==> config.mk <==
export PLATFORM = asap7
export DESIGN_NAME = memory_access_unit
export DESIGN_NICKNAME = d
export VERILOG_FILES = /design/src/rtl/processor_pkg.sv /design/src/rtl/mem_timeout_ctr.sv /design/src/rtl/memory_access_unit.sv
export SDC_FILE = /design/constraint.sdc
export NUM_CORES = 1
export LEC_CHECK = 0
export ABC_AREA = 1
export ABC_CLOCK_PERIOD_IN_PS = 210
export BUFFER_PORTS_ARGS = -buffer_cell BUFx2_ASAP7_75t_R
export CAP_MARGIN = 20
export CORE_MARGIN = 1
export CORE_UTILIZATION = 50
export CORNER = BC
export CTS_CLUSTER_SIZE = 20
export DETAILED_ROUTE_END_ITERATION = 8
export GPL_TIMING_DRIVEN = 1
export PLACE_DENSITY = 0.79
export REMOVE_ABC_BUFFERS = 1
export SYNTH_ARGS = -nofsm -noshare
export SYNTH_HDL_FRONTEND = slang
export SYNTH_SLANG_ARGS = --single-unit
==> constraint.sdc <==
# times in ps, capacitances in fF
create_clock -name CLK -period 210 [get_ports CLK]
set_clock_uncertainty 5 [all_clocks]
set_input_delay 10.5 -clock CLK [delete_from_list [all_inputs] [get_ports CLK]]
set_output_delay 10.5 -clock CLK [all_outputs]
set_load 1 [all_outputs]
==> src/rtl/processor_pkg.sv <==
// Shared processor definitions: datapath width, watchdog default and the
// memory access FSM state encoding.
package processor_pkg;

    localparam int DATA_W         = 16;
    localparam int TIMEOUT_CYCLES = 64;

    typedef enum logic {
        IDLE = 1'b0,
        BUSY = 1'b1
    } mem_state_t;

endpackage

==> src/rtl/mem_timeout_ctr.sv <==
// Watchdog for the memory access unit: counts BUSY cycles and flags expiry
// on the last allowed cycle. Only instantiated when MEM_TIMEOUT_EN is defined.
module mem_timeout_ctr #(
    parameter int TIMEOUT_CYCLES = 64
) (
    input  logic clk,
    input  logic rst,
    input  logic clear,
    input  logic busy,
    output logic expired
);

    localparam int CNT_W = $clog2(TIMEOUT_CYCLES + 1);

    logic [CNT_W-1:0] count;

    always_ff @(posedge clk or posedge rst) begin
        if (rst) begin
            count <= '0;
        end else if (clear) begin
            count <= '0;
        end else if (busy && !expired) begin
            count <= count + 1'b1;
        end
    end

    // Expiry is asserted during the final BUSY cycle so the FSM leaves BUSY
    // after exactly TIMEOUT_CYCLES cycles.
    assign expired = busy && (count == CNT_W'(TIMEOUT_CYCLES - 1));

endmodule

==> src/rtl/memory_access_unit.sv <==
// Multicycle memory access unit: one outstanding read/write handshake with
// IR/MDR capture. Optional watchdog enabled by defining MEM_TIMEOUT_EN.
module memory_access_unit
    import processor_pkg::*;
#(
    parameter int DATA_W         = processor_pkg::DATA_W,
    parameter int TIMEOUT_CYCLES = processor_pkg::TIMEOUT_CYCLES
) (
    input  logic              CLK,
    input  logic              Reset,
    input  logic              MemRead,
    input  logic              MemWrite,
    input  logic              IorD,
    input  logic              IRWrite,
    input  logic [DATA_W-1:0] PC,
    input  logic [DATA_W-1:0] ALUOut,
    input  logic [DATA_W-1:0] B,
    output logic [DATA_W-1:0] IR,
    output logic [DATA_W-1:0] MDR,
    output logic [3:0]        Opcode,
    output logic              MemStall,
    output logic              MemError,
    output logic              mem_req,
    output logic              mem_we,
    output logic [DATA_W-1:0] mem_addr,
    output logic [DATA_W-1:0] mem_wdata,
    input  logic [DATA_W-1:0] mem_rdata,
    input  logic              mem_ack
);

    mem_state_t state;
    logic       ir_target;
    logic       start;
    logic       expired;

    assign start  = (state == IDLE) && (MemRead ^ MemWrite);
    assign Opcode = IR[3:0];

`ifdef MEM_TIMEOUT_EN
    mem_timeout_ctr #(
        .TIMEOUT_CYCLES(TIMEOUT_CYCLES)
    ) u_timeout (
        .clk     (CLK),
        .rst     (Reset),
        .clear   (start),
        .busy    (state == BUSY),
        .expired (expired)
    );
`else
    assign expired = 1'b0;
`endif

    always_ff @(posedge CLK or posedge Reset) begin
        if (Reset) begin
            state     <= IDLE;
            IR        <= '0;
            MDR       <= '0;
            mem_req   <= 1'b0;
            mem_we    <= 1'b0;
            mem_addr  <= '0;
            mem_wdata <= '0;
            MemStall  <= 1'b0;
            MemError  <= 1'b0;
            ir_target <= 1'b0;
        end else begin
            case (state)
                IDLE: begin
                    if (start) begin
                        state     <= BUSY;
                        mem_req   <= 1'b1;
                        MemStall  <= 1'b1;
                        mem_addr  <= IorD ? ALUOut : PC;
                        mem_we    <= MemWrite;
                        mem_wdata <= B;
                        ir_target <= IRWrite;
                    end else if (MemRead && MemWrite) begin
                        MemError <= 1'b1;
                    end
                end
                BUSY: begin
                    // Control inputs are deliberately not looked at here:
                    // the captured request stays stable until it completes.
                    if (mem_ack) begin
                        state    <= IDLE;
                        mem_req  <= 1'b0;
                        MemStall <= 1'b0;
                        if (!mem_we) begin
                            if (ir_target) IR  <= mem_rdata;
                            else           MDR <= mem_rdata;
                        end
                    end else if (expired) begin
                        state    <= IDLE;
                        mem_req  <= 1'b0;
                        MemStall <= 1'b0;
                        MemError <= 1'b1;
                    end
                end
                default: state <= IDLE;
            endcase
        end
    end

endmodule
==> results.md, run 1 <==
* Post-synth cell types at 22
* Starting Density at 0.507
* Remaining Overflow, GRT at 0
* Core area at 111 um^2
* Critical path launch point type: register
* Slew headroom at 0.674
* IO Port Bufs at 142
* Start point of the worst hold path: ALUOut[1]
* Most common cell after layout, fill and taps aside: BUFx2
* Max VDD drop at between 10000 and 15000 uV
* Post-place setup slack at 33.8 ps
* Root Driver: BUFx2
* DP HPWL at 908 um
* Final worst path period share at 0.856
* Post-cts sizing count at 0
* Routed wire length on M3 at approximately 780 um
* Per-cell routed wire length at 1.61 um
* Area occupied by registers at about 26 um^2
* Final WS setup at 30.2 ps
* Synth Area per Inst at 0.137 um^2
* Worst-Margin Slew at 104 ps
* Period minus WS final at around 180 ps
* Last weighted congestion value of the routability-driven placer at around 0.54
* Detailed-routing wirelength on M2 at around 440 um
* Final Cell Area at around 87 um^2
* Status: finished clean
* First-pass GRT wire length at between 2 and 2.5 mm
* GRT Util Overall at 0.105
* Via Count at roughly 5100
* Final net count at between 800 and 900
* Largest net degree at the start of global routing at 31
* Share of the yosys chip area belonging to registers at 0.463
* Fillers at 450
* Cts hold-fix bufs at roughly 140
* Synth warnings at 1
* Fraction of layout cells with a size suffix above 1 at 0.467
* Vias in the first global route at ~5000
* CTS Buffer Depth at 2
* DIE HEIGHT at 12.6 um
* Skew-Pair Late Insertion Delay at approximately 47 ps
* Post-synthesis cell count at 413
* Drt total wl at about 1.5 mm
* Drt pass-1 iters at 3
* Post-CTS Setup Repair Bufs at 0
* Commonest non-fill, non-tap cells in the layout: 355 x BUFx2, 118 x INVx1, 117 x OAI21x1
* Final setup violation count at 0
* Die width at ~13 um
* # DRC at 0
* M4 wire len at around 180 um
* R2r setup slk at approximately 30 ps
* Critical path peak fanout at 12
* WS Path Type: register to register
* Worst Path Required at about 240 ps
* Area of the multi-input gates at around 22 um^2
* CTS buffer count at 9
* R2r endpoint: MDR[1]
* # diodes at 0
* Synthesized cell area at between 50 and 60 um^2
* Hold Violations, Final at 0
* Worst R2R Path Depth at 4
* RSZ-0062 raised after global routing: no
* Critical path data arrival time at about 210 ps
* Hold Path Sink: mem_addr[1]
* Initial DRC count at 100
* FMAX at roughly 5600 MHz
* Clk slew on worst S/H paths at 26 ps
* FF+latch count, synth at 69
* Hold WC Path Type: primary input to register
* Antenna-violating nets left at 0
* I/O pins at 143
* Critical path capture point type: register
* CTS tree: built
* P_leak at roughly 38 nW
* Hold_ws at 1.06 ps
* PnR Total Power at about 2.3 mW
* Clock sink count at approximately 70
* Area growth syn-to-layout at 54.2%
* Row cnt at 39
* Die footprint at around 160 um^2
* Post-Route Setup TNS at 0 ps
* Hold Crit Depth at 7
* Pwr/cell area at about 26000 nW/um^2
* Dpl cell area at roughly 71 um^2
* Vias/cell at between 5 and 6
* H-tree levels at 3
* Max-slew violation count at 0
* Max_cap viols at 0
* Worst r2r src: mem_we
## per-layer routing
metal | part of all wire | track usage | up-vias
M1 | - | - | 1986
M4 | 0.13 | 0.0580 | 71
M2 | 0.30 | 0.211 | 2721
M3 | 0.53 | 0.214 | 360
M7 | 0 | 0 | -
M6 | 0 | 0 | 0
M5 | 0.036 | 0.0339 | 0
## worst max path at each step
stage                start  endpoint  slack (ps)  cells after the start
floorplan            state    MDR[0]         -11                      5
global placement    mem_we    MDR[7]          36                      4
detailed placement  mem_we    MDR[1]          34                      4
CTS                 mem_we    MDR[1]          30                      4
global route        mem_we    MDR[7]          26                      4
finish              mem_we    MDR[1]          30                      4
## stage by stage
stage / utilization / instances
floorplan: - / 451
global placement: 0.634 / 684
detailed placement: 0.634 / 684
CTS: 0.741 / 841
global route: 0.782 / 903
finish: 0.782 / 903
## final cells by class
class                           instances  share of cell area
Clock buffer                           14              0.0171
Clock inverter                          2             0.00184
Inverter                              122              0.0624
Multi-Input combinational cell        191               0.253
Sequential cell                        69               0.300
Tap cell                               78              0.0261
Tie cell                               69              0.0346
Timing Repair Buffer                  358               0.304
## state kept, by name (all words and copies together) (netlist names)
name,flops
IR,16
MDR,16
MemError,1
ir_target,1
mem_addr,16
mem_req,1
mem_wdata,16
mem_we,1
state,1
## where the power goes
group / switching, mW / total (mW) / internal [mW]
clock network: 0.181 / 0.346 / 0.165
logic: 0.661 / 1.15 / 0.487
registers: 0.0668 / 0.804 / 0.737
total: 0.909 / 2.30 / 1.39
## critical path: stages, from the launching register on
cell,delay (ps)
DFFASRHQNx1,64
NAND2x2,42
BUFx3,29
NOR3x1,16
NOR2x1,10
## synthesized netlist by cell type
library cell / number / area [um^2]
INVx3: 1 / 0.0729
NOR3x1: 16 / 2.57
OAI21x1: 117 / 13.6
BUFx12f: 1 / 0.262
XOR2x2: 1 / 0.160
BUFx4f: 1 / 0.117
AO21x1: 1 / 0.0875
INVx4: 1 / 0.0875
AND3x1: 1 / 0.0875
TIEHIx1: 1 / 0.0437
BUFx3: 6 / 0.525
BUFx6f: 4 / 0.583
NAND2x1: 16 / 1.40
DFFASRHQNx1: 69 / 26.2
NAND2x2: 4 / 0.583
OR2x2: 1 / 0.0875
BUFx2: 18 / 1.31
AOI21x1: 17 / 1.98
NOR2x1: 16 / 1.40
AND2x2: 1 / 0.0875
INVx1: 119 / 5.21
INVx2: 1 / 0.0583
## kinds of logic after synthesis
| family | count (synthesis) | synth area share |
|---|---|---|
| buffers and inverters | 152 | 0.146 |
| AOI/OAI and AO/OA | 135 | 0.278 |
| xor gates and xnor gates | 1 | 0.00284 |
| and+or+nand+nor | 55 | 0.110 |
| DFF | 69 | 0.463 |
| other | 1 | 0.000774 |
(Power assumes the default switching activity.)
==> run 2: changes to the inputs <==
--- a/config.mk
+++ b/config.mk
@@ -6,9 +6,10 @@
 export NUM_CORES = 1
 export LEC_CHECK = 0
 export ABC_AREA = 1
-export ABC_CLOCK_PERIOD_IN_PS = 210
+export ABC_CLOCK_PERIOD_IN_PS = 190
 export BUFFER_PORTS_ARGS = -buffer_cell BUFx2_ASAP7_75t_R
 export CAP_MARGIN = 20
+export CORE_ASPECT_RATIO = 0.9
 export CORE_MARGIN = 1
 export CORE_UTILIZATION = 50
 export CORNER = BC
==> constraint.sdc (replaced) <==
# times in ps, capacitances in fF
create_clock -name CLK -period 190 [get_ports CLK]
set_clock_uncertainty 5 [all_clocks]
set_input_delay 9.5 -clock CLK [delete_from_list [all_inputs] [get_ports CLK]]
set_output_delay 9.5 -clock CLK [all_outputs]
set_load 1 [all_outputs]
==> run 2 against run 1 <==
Sequential power grew 10%. Utilization down 1.6 points. Hold slack better by 0.10 ps. Combinational power increased by 9.6%. Non-clock buffer count shrank 22. Largest cell class is now flip-flops and latches. Largest power group unchanged.
==> results.md, run 2 (synthesis gave the netlist of run 1 again) <==
* CP max stage delay at 47 ps (was 64 ps)
* Die width at 13.2 um (was 12.6 um)
* DIE HEIGHT at 12.1 um (was 12.6 um)
* M2 Use GR at 0.201 (was 0.211)
* Critical path data arrival time at 196 ps (was 208 ps)
* Clk slew on worst S/H paths at 16 ps (was 26 ps)
* Final net count at 869 (was 891)
* Vias in the first global route at 4834 (was 4885)
* Grt M4 use at 0.0540 (was 0.0580)
* GRT Util Overall at 0.103 (was 0.105)
* CTS buffer count at 9 (unchanged)
* RSZ-0062 raised after global routing: no (unchanged)
* Core area at 112 um^2 (was 111 um^2)
* Area growth syn-to-layout at 51.4% (was 54.2%)
* IO Port Bufs at 142 (unchanged)
* CP Cell Sequence: BUFx3 > OAI21x1 > BUFx6f > OAI21x1 > OAI21x1 > BUFx2 (was NAND2x2 > BUFx3 > NOR3x1 > NOR2x1)
* Final setup violation count at 0 (unchanged)
* Antenna-violating nets left at 0 (unchanged)
* P_leak at 37.4 nW (was 38.1 nW)
* P_sw at 978 uW (was 909 uW)
* Max-slew violation count at 0 (unchanged)
* Clk pwr share at 0.161 (was 0.151)
* Crit path top cell by count: OAI21x1
* Comb pwr share at 0.492 (was 0.500)
* Skew-Pair Late Insertion Delay at 45 ps (was 47 ps)
* Pwr/cell area at 29900 nW/um^2 (was 26400 nW/um^2)
* Period minus WS final at 169 ps (was 180 ps)
* Drt total wl at 1.36 mm (was 1.46 mm)
* Initial DRC count at 106 (was 100)
* Remaining Overflow, GRT at 0 (unchanged)
* I/O pins at 143 (unchanged)
* Fraction of layout cells with a size suffix above 1 at 0.451 (was 0.467)
* Worst Path Required at 217 ps (was 238 ps)
* WS Path Type: register to register (unchanged)
* Most common cell after layout, fill and taps aside: BUFx2 (unchanged)
* Via Count at 4942 (was 5138)
* Hold Violations, Final at 0 (unchanged)
* Part of the power in registers at 0.347 (was 0.350)
* First-pass GRT wire length at 2.17 mm (was 2.21 mm)
* Largest net degree at the start of global routing at 70 (was 31)
* GRT Max-Usage Layer: M3 (unchanged)
* Vias/cell at 5.64 (was 5.69)
* Drt pass-1 iters at 3 (unchanged)
* Post-cts sizing count at 0 (unchanged)
* Post-Route Setup TNS at 0 ps (unchanged)
* Buffers and inverters on the worst path at 3 (was 1)
* Max_cap viols at 0 (unchanged)
* Worst-Margin Slew at 93.1 ps (was 104 ps)
* Commonest non-fill, non-tap cells in the layout: 326 x BUFx2, 118 x INVx1, 117 x OAI21x1 (was 355 x BUFx2, 118 x INVx1, 117 x OAI21x1)
* Max VDD drop at 16300 uV (was 12300 uV)
* Hold WC Path Type: primary input to register (unchanged)
* DP HPWL at 868 um (was 908 um)
* Critical path launch point type: register (unchanged)
* Starting Density at 0.506 (was 0.507)
* # DRC at 0 (unchanged)
* Slew headroom at 0.709 (was 0.674)
* Critical path capture point type: register (unchanged)
* Per-cell routed wire length at 1.55 um (was 1.61 um)
* Die footprint at 160 um^2 (about the same)
* Post-layout util at 0.766 (was 0.782)
* Last weighted congestion value of the routability-driven placer at 0.536 (was 0.542)
* Switch share at 0.382 (was 0.396)
* # diodes at 0 (unchanged)
* Status: finished clean (unchanged)
* Row cnt at 37 (was 39)
* H-tree levels at 3 (unchanged)
* Critical path peak fanout at 33 (was 12)
* CTS tree: built (unchanged)
* FMAX at 5920 MHz (was 5560 MHz)
* Worst path slowest cell: DFFASRHQNx1 (unchanged)
* M3 GRT Util at 0.217 (was 0.214)
* Hold_ws at 1.16 ps (was 1.06 ps)
* Crit path max-delay family: buffers and inverters (was simple AND/OR/NAND/NOR gates)
* Root Driver: BUFx4 (was BUFx2)
* Clock sink count at 69 (unchanged)
* Internal at 1.58 mW (was 1.39 mW)
* CTS Buffer Depth at 2 (unchanged)
* Final worst path period share at 0.890 (was 0.856)
==> run 2: path summary, 6_finish.rpt <==
path | end | slack [ps] | from | cells after the start
max | mem_addr[12] | 21 | state | 6
min | mem_addr[13] | 1 | ALUOut[13] | 7
max reg2reg | mem_addr[12] | 21 | state | 6
min reg2reg | mem_req | 34 | mem_req | 1
max in group asynchronous | MDR[15] | 144 | Reset | 5
min in group asynchronous | mem_wdata[8] | 7 | Reset | 5
==> run 2: timing repair <==
item,4_1_cts,5_1_grt
setup buffers,0,0
hold endpoints to repair,136,87
hold buffers,141,40
==> run 2: stage by stage <==
stage / power, mW / cell area (um^2) / setup slack (ps) / std cells
after detailed placement: 2.03 / 70.6 / 37.0 / 680
final: 2.56 / 85.6 / 21.0 / 876
after global routing: 2.66 / 85.6 / 13.4 / 876
after floorplan: 1.63 / 56.7 / -30.6 / 451
after CTS: 2.53 / 82.6 / 25.0 / 836
after global placement: 2.01 / 70.6 / 38.8 / 680
==> run 2: per-layer routing <==
layer	vias to the layer above	wire, um
M1	1941	-
M2	2569	435
M3	360	683
M4	72	178
M5	0	61
M6	0	0
M7	-	0
==> run 2: cell type report <==
cell class	count	area [um^2]
fill	500	26.1
tap	74	2.16
inverter	122	5.44
tie	69	3.02
sequential	69	26.2
timing repair buffer	336	24.9
multi-input combinational	191	22.1
clock buffer	15	1.78
==> run 2: power groups by stage <==
| stage | combinational [mW] | clock (mW) | sequential [mW] |
|---|---|---|---|
| after floorplan | 0.728 | 0 | 0.903 |
| after global placement | 1.12 | 0 | 0.898 |
| after detailed placement | 1.13 | 0 | 0.902 |
| after CTS | 1.23 | 0.415 | 0.888 |
| after global routing | 1.33 | 0.431 | 0.897 |
| final | 1.26 | 0.411 | 0.888 |
==> run 2: worst min-delay path: stages <==
cell and delay [ps]:
BUFx2 10, INVx1 5, NAND2x1 6, OAI21x1 5, BUFx2 12, OAI21x1 6
BUFx2 12
==> run 3: changes to the inputs <==
--- a/config.mk
+++ b/config.mk
@@ -6,7 +6,7 @@
 export NUM_CORES = 1
 export LEC_CHECK = 0
 export ABC_AREA = 1
-export ABC_CLOCK_PERIOD_IN_PS = 190
+export ABC_CLOCK_PERIOD_IN_PS = 160
 export BUFFER_PORTS_ARGS = -buffer_cell BUFx2_ASAP7_75t_R
 export CAP_MARGIN = 20
 export CORE_ASPECT_RATIO = 0.9
@@ -16,7 +16,7 @@
 export CTS_CLUSTER_SIZE = 20
 export DETAILED_ROUTE_END_ITERATION = 8
 export GPL_TIMING_DRIVEN = 1
-export PLACE_DENSITY = 0.79
+export PLACE_DENSITY_LB_ADDON = 0.2
 export REMOVE_ABC_BUFFERS = 1
 export SYNTH_ARGS = -nofsm -noshare
 export SYNTH_HDL_FRONTEND = slang
==> constraint.sdc (replaced) <==
# times in ps, capacitances in fF
create_clock -name CLK -period 160 [get_ports CLK]
set_clock_uncertainty 5 [all_clocks]
set_input_delay 8 -clock CLK [delete_from_list [all_inputs] [get_ports CLK]]
set_output_delay 8 -clock CLK [all_outputs]
set_load 1 [all_outputs]
==> run 3 against run 2 <==
Hold slack worse by 0.21 ps. Combinational power grew 23%. Sequential share of layout area is 1.4 points lower. Register-to-register slack got worse by 19 ps. Die area unchanged. Cell area up 4.8%. Critical path depth is the same. Power is 24% higher. Via count increased by 5.1%.
==> results.md, run 3 (synthesis gave the netlist of run 1 again) <==
* DP HPWL at 897 um (was 868 um)
* Worst r2r src: state (unchanged)
* Row cnt at 37 (unchanged)
* R2r endpoint: MDR[7] (was mem_addr[12])
* Root Driver: BUFx4 (unchanged)
* Hold_ws at 0.954 ps (was 1.16 ps)
* CP max stage delay at 45 ps (was 47 ps)
* Max_cap viols at 0 (unchanged)
* Status: finished clean (unchanged)
* Fillers at 511 (was 500)
* WP depth at 6 (unchanged)
* FMAX at 6340 MHz (was 5920 MHz)
* Buffers and inverters on the worst path at 3 (unchanged)
* Dpl cell area at 71.3 um^2 (was 70.6 um^2)
* Antenna-violating nets left at 0 (unchanged)
* Critical path launch point type: register (unchanged)
* Max VDD drop at 19900 uV (was 16300 uV)
* # diodes at 0 (unchanged)
* R2r setup slk at 2 ps (was 21 ps)
* Final net count at 910 (was 869)
* # DRC at 0 (unchanged)
* Pwr/cell area at 35500 nW/um^2 (was 29900 nW/um^2)
* Die width at 13.2 um (unchanged)
* Hold Violations, Final at 0 (unchanged)
* Setup crit start: state (unchanged)
* CTS tree: built (unchanged)
* Vias in the first global route at 4916 (was 4834)
* Remaining Overflow, GRT at 0 (unchanged)
* H-tree levels at 3 (unchanged)
* Clk slew on worst S/H paths at 16 ps (about the same)
* Die footprint at 160 um^2 (unchanged)
* Post-place setup slack at 8.22 ps (was 37.0 ps)
* GRT Util Overall at 0.105 (was 0.103)
* Initial DRC count at 71 (was 106)
* RSZ-0062 raised after global routing: yes (was no)
* WS Path Type: register to register (unchanged)
* Post-layout util at 0.803 (was 0.766)
* Core area at 112 um^2 (unchanged)
* Drt pass-1 iters at 4 (was 3)
* Worst path slowest cell: DFFASRHQNx1 (unchanged)
* Worst Path Required at 187 ps (was 217 ps)
* Per-cell routed wire length at 1.56 um (was 1.55 um)
* Max-slew violation count at 0 (unchanged)
* Fraction of layout cells with a size suffix above 1 at 0.479 (was 0.451)
* P_leak at 40.7 nW (was 37.4 nW)
* Last weighted congestion value of the routability-driven placer at 0.529 (was 0.536)
* Period minus WS final at 158 ps (was 169 ps)
* Critical path capture point type: register (unchanged)
* Final WS setup at 2.31 ps (was 21.0 ps)
* Worst R2R Path Depth at 6 (unchanged)
* Crit path capture: MDR[7] (was mem_addr[12])
* Hold WC Path Type: primary input to register (unchanged)
* CP Cell Sequence: BUFx3 > INVx2 > NAND2x2 > BUFx10 > NOR3x1 > NOR2x1 (was BUFx3 > OAI21x1 > BUFx6f > OAI21x1 > OAI21x1 > BUFx2)
* Worst-Margin Slew at 92.1 ps (was 93.1 ps)
* Most common cell after layout, fill and taps aside: BUFx2 (unchanged)
* Final worst path period share at 0.986 (was 0.890)
* Starting Density at 0.506 (unchanged)
* First-pass GRT wire length at 2.19 mm (was 2.17 mm)
* DIE HEIGHT at 12.1 um (unchanged)
* CTS Buffer Depth at 2 (unchanged)
* Vias/cell at 5.66 (was 5.64)
* Largest net degree at the start of global routing at 35 (was 70)
* Critical path data arrival time at 185 ps (was 196 ps)
* Via Count at 5196 (was 4942)
* Drt total wl at 1.43 mm (was 1.36 mm)
* Crit path max-delay family: buffers and inverters (unchanged)
* IO Port Bufs at 142 (unchanged)
* Slew headroom at 0.712 (was 0.709)
* Commonest non-fill, non-tap cells in the layout: 351 x BUFx2, 118 x INVx1, 117 x OAI21x1 (was 326 x BUFx2, 118 x INVx1, 117 x OAI21x1)
* Final setup violation count at 0 (unchanged)
* Critical path peak fanout at 21 (was 33)
* Final Cell Area at 89.6 um^2 (was 85.6 um^2)
* CTS buffer count at 9 (unchanged)
* Skew-Pair Late Insertion Delay at 46 ps (was 45 ps)
* Area growth syn-to-layout at 58.6% (was 51.4%)
* Clock sink count at 69 (unchanged)
* I/O pins at 143 (unchanged)
-- run 3: final cells by class --
class / count / area (um^2) / share of cell area
Inverter: 122 / 5.44 / 0.0607
Timing Repair Buffer: 377 / 28.5 / 0.318
Clock inverter: 1 / 0.0729 / 0.000813
Clock buffer: 15 / 2.14 / 0.0239
Tap cell: 74 / 2.16 / 0.0241
Tie cell: 69 / 3.02 / 0.0337
Sequential cell: 69 / 26.2 / 0.292
Multi-Input combinational cell: 191 / 22.1 / 0.247
-- run 3: timing repair --
item	CTS	global route
resized for setup	0	7
hold buffers	143	67
setup buffers	0	4
hold endpoints to repair	88	35
endpoints found under the setup margin	0	25
-- run 3: how the worst min path moves through the flow --
| stage | startpoint | endpoint | slack [ps] | cells after the start |
|---|---|---|---|---|
| 2_1_floorplan | mem_ack | state | -1 | 1 |
| 3_3_place_gp | mem_ack | state | 14 | 2 |
| 3_5_place_dp | mem_ack | state | 15 | 2 |
| 4_1_cts | mem_rdata[0] | IR[0] | -31 | 3 |
| 5_1_grt | ALUOut[13] | mem_addr[13] | 0.3 | 7 |
| 6_report | ALUOut[9] | mem_addr[9] | 1 | 7 |
-- run 3: layer usage --
| layer | part of all wire | wire length (um) | global-route usage |
|---|---|---|---|
| M2 | 0.32 | 459 | 0.208 |
| M3 | 0.51 | 734 | 0.215 |
| M4 | 0.11 | 163 | 0.0488 |
| M5 | 0.050 | 72 | 0.0433 |
| M6 | 0 | 0 | 0 |
| M7 | 0 | 0 | 0 |
-- run 3: worst reg2reg max path, stage by stage, from the launching register on --
cell         delay (ps)
DFFASRHQNx1          45
BUFx3                16
INVx2                 6
NAND2x2              12
BUFx10               24
NOR3x1               27
NOR2x1                9
-- run 3: power by group --
group | total [mW] | switching (mW) | internal (mW)
sequential | 1.05 | 0.0810 | 0.970
clock | 0.581 | 0.234 | 0.346
combinational | 1.55 | 0.871 | 0.680
-- run 3: per-stage QoR --
stage               power, mW  cells  setup TNS [ps]
finish                   3.18    918               0
global route             3.30    918           -8.87
CTS                      3.11    844               0
detailed placement       2.43    685               0
global placement         2.41    685               0
floorplan                1.94    451           -3331
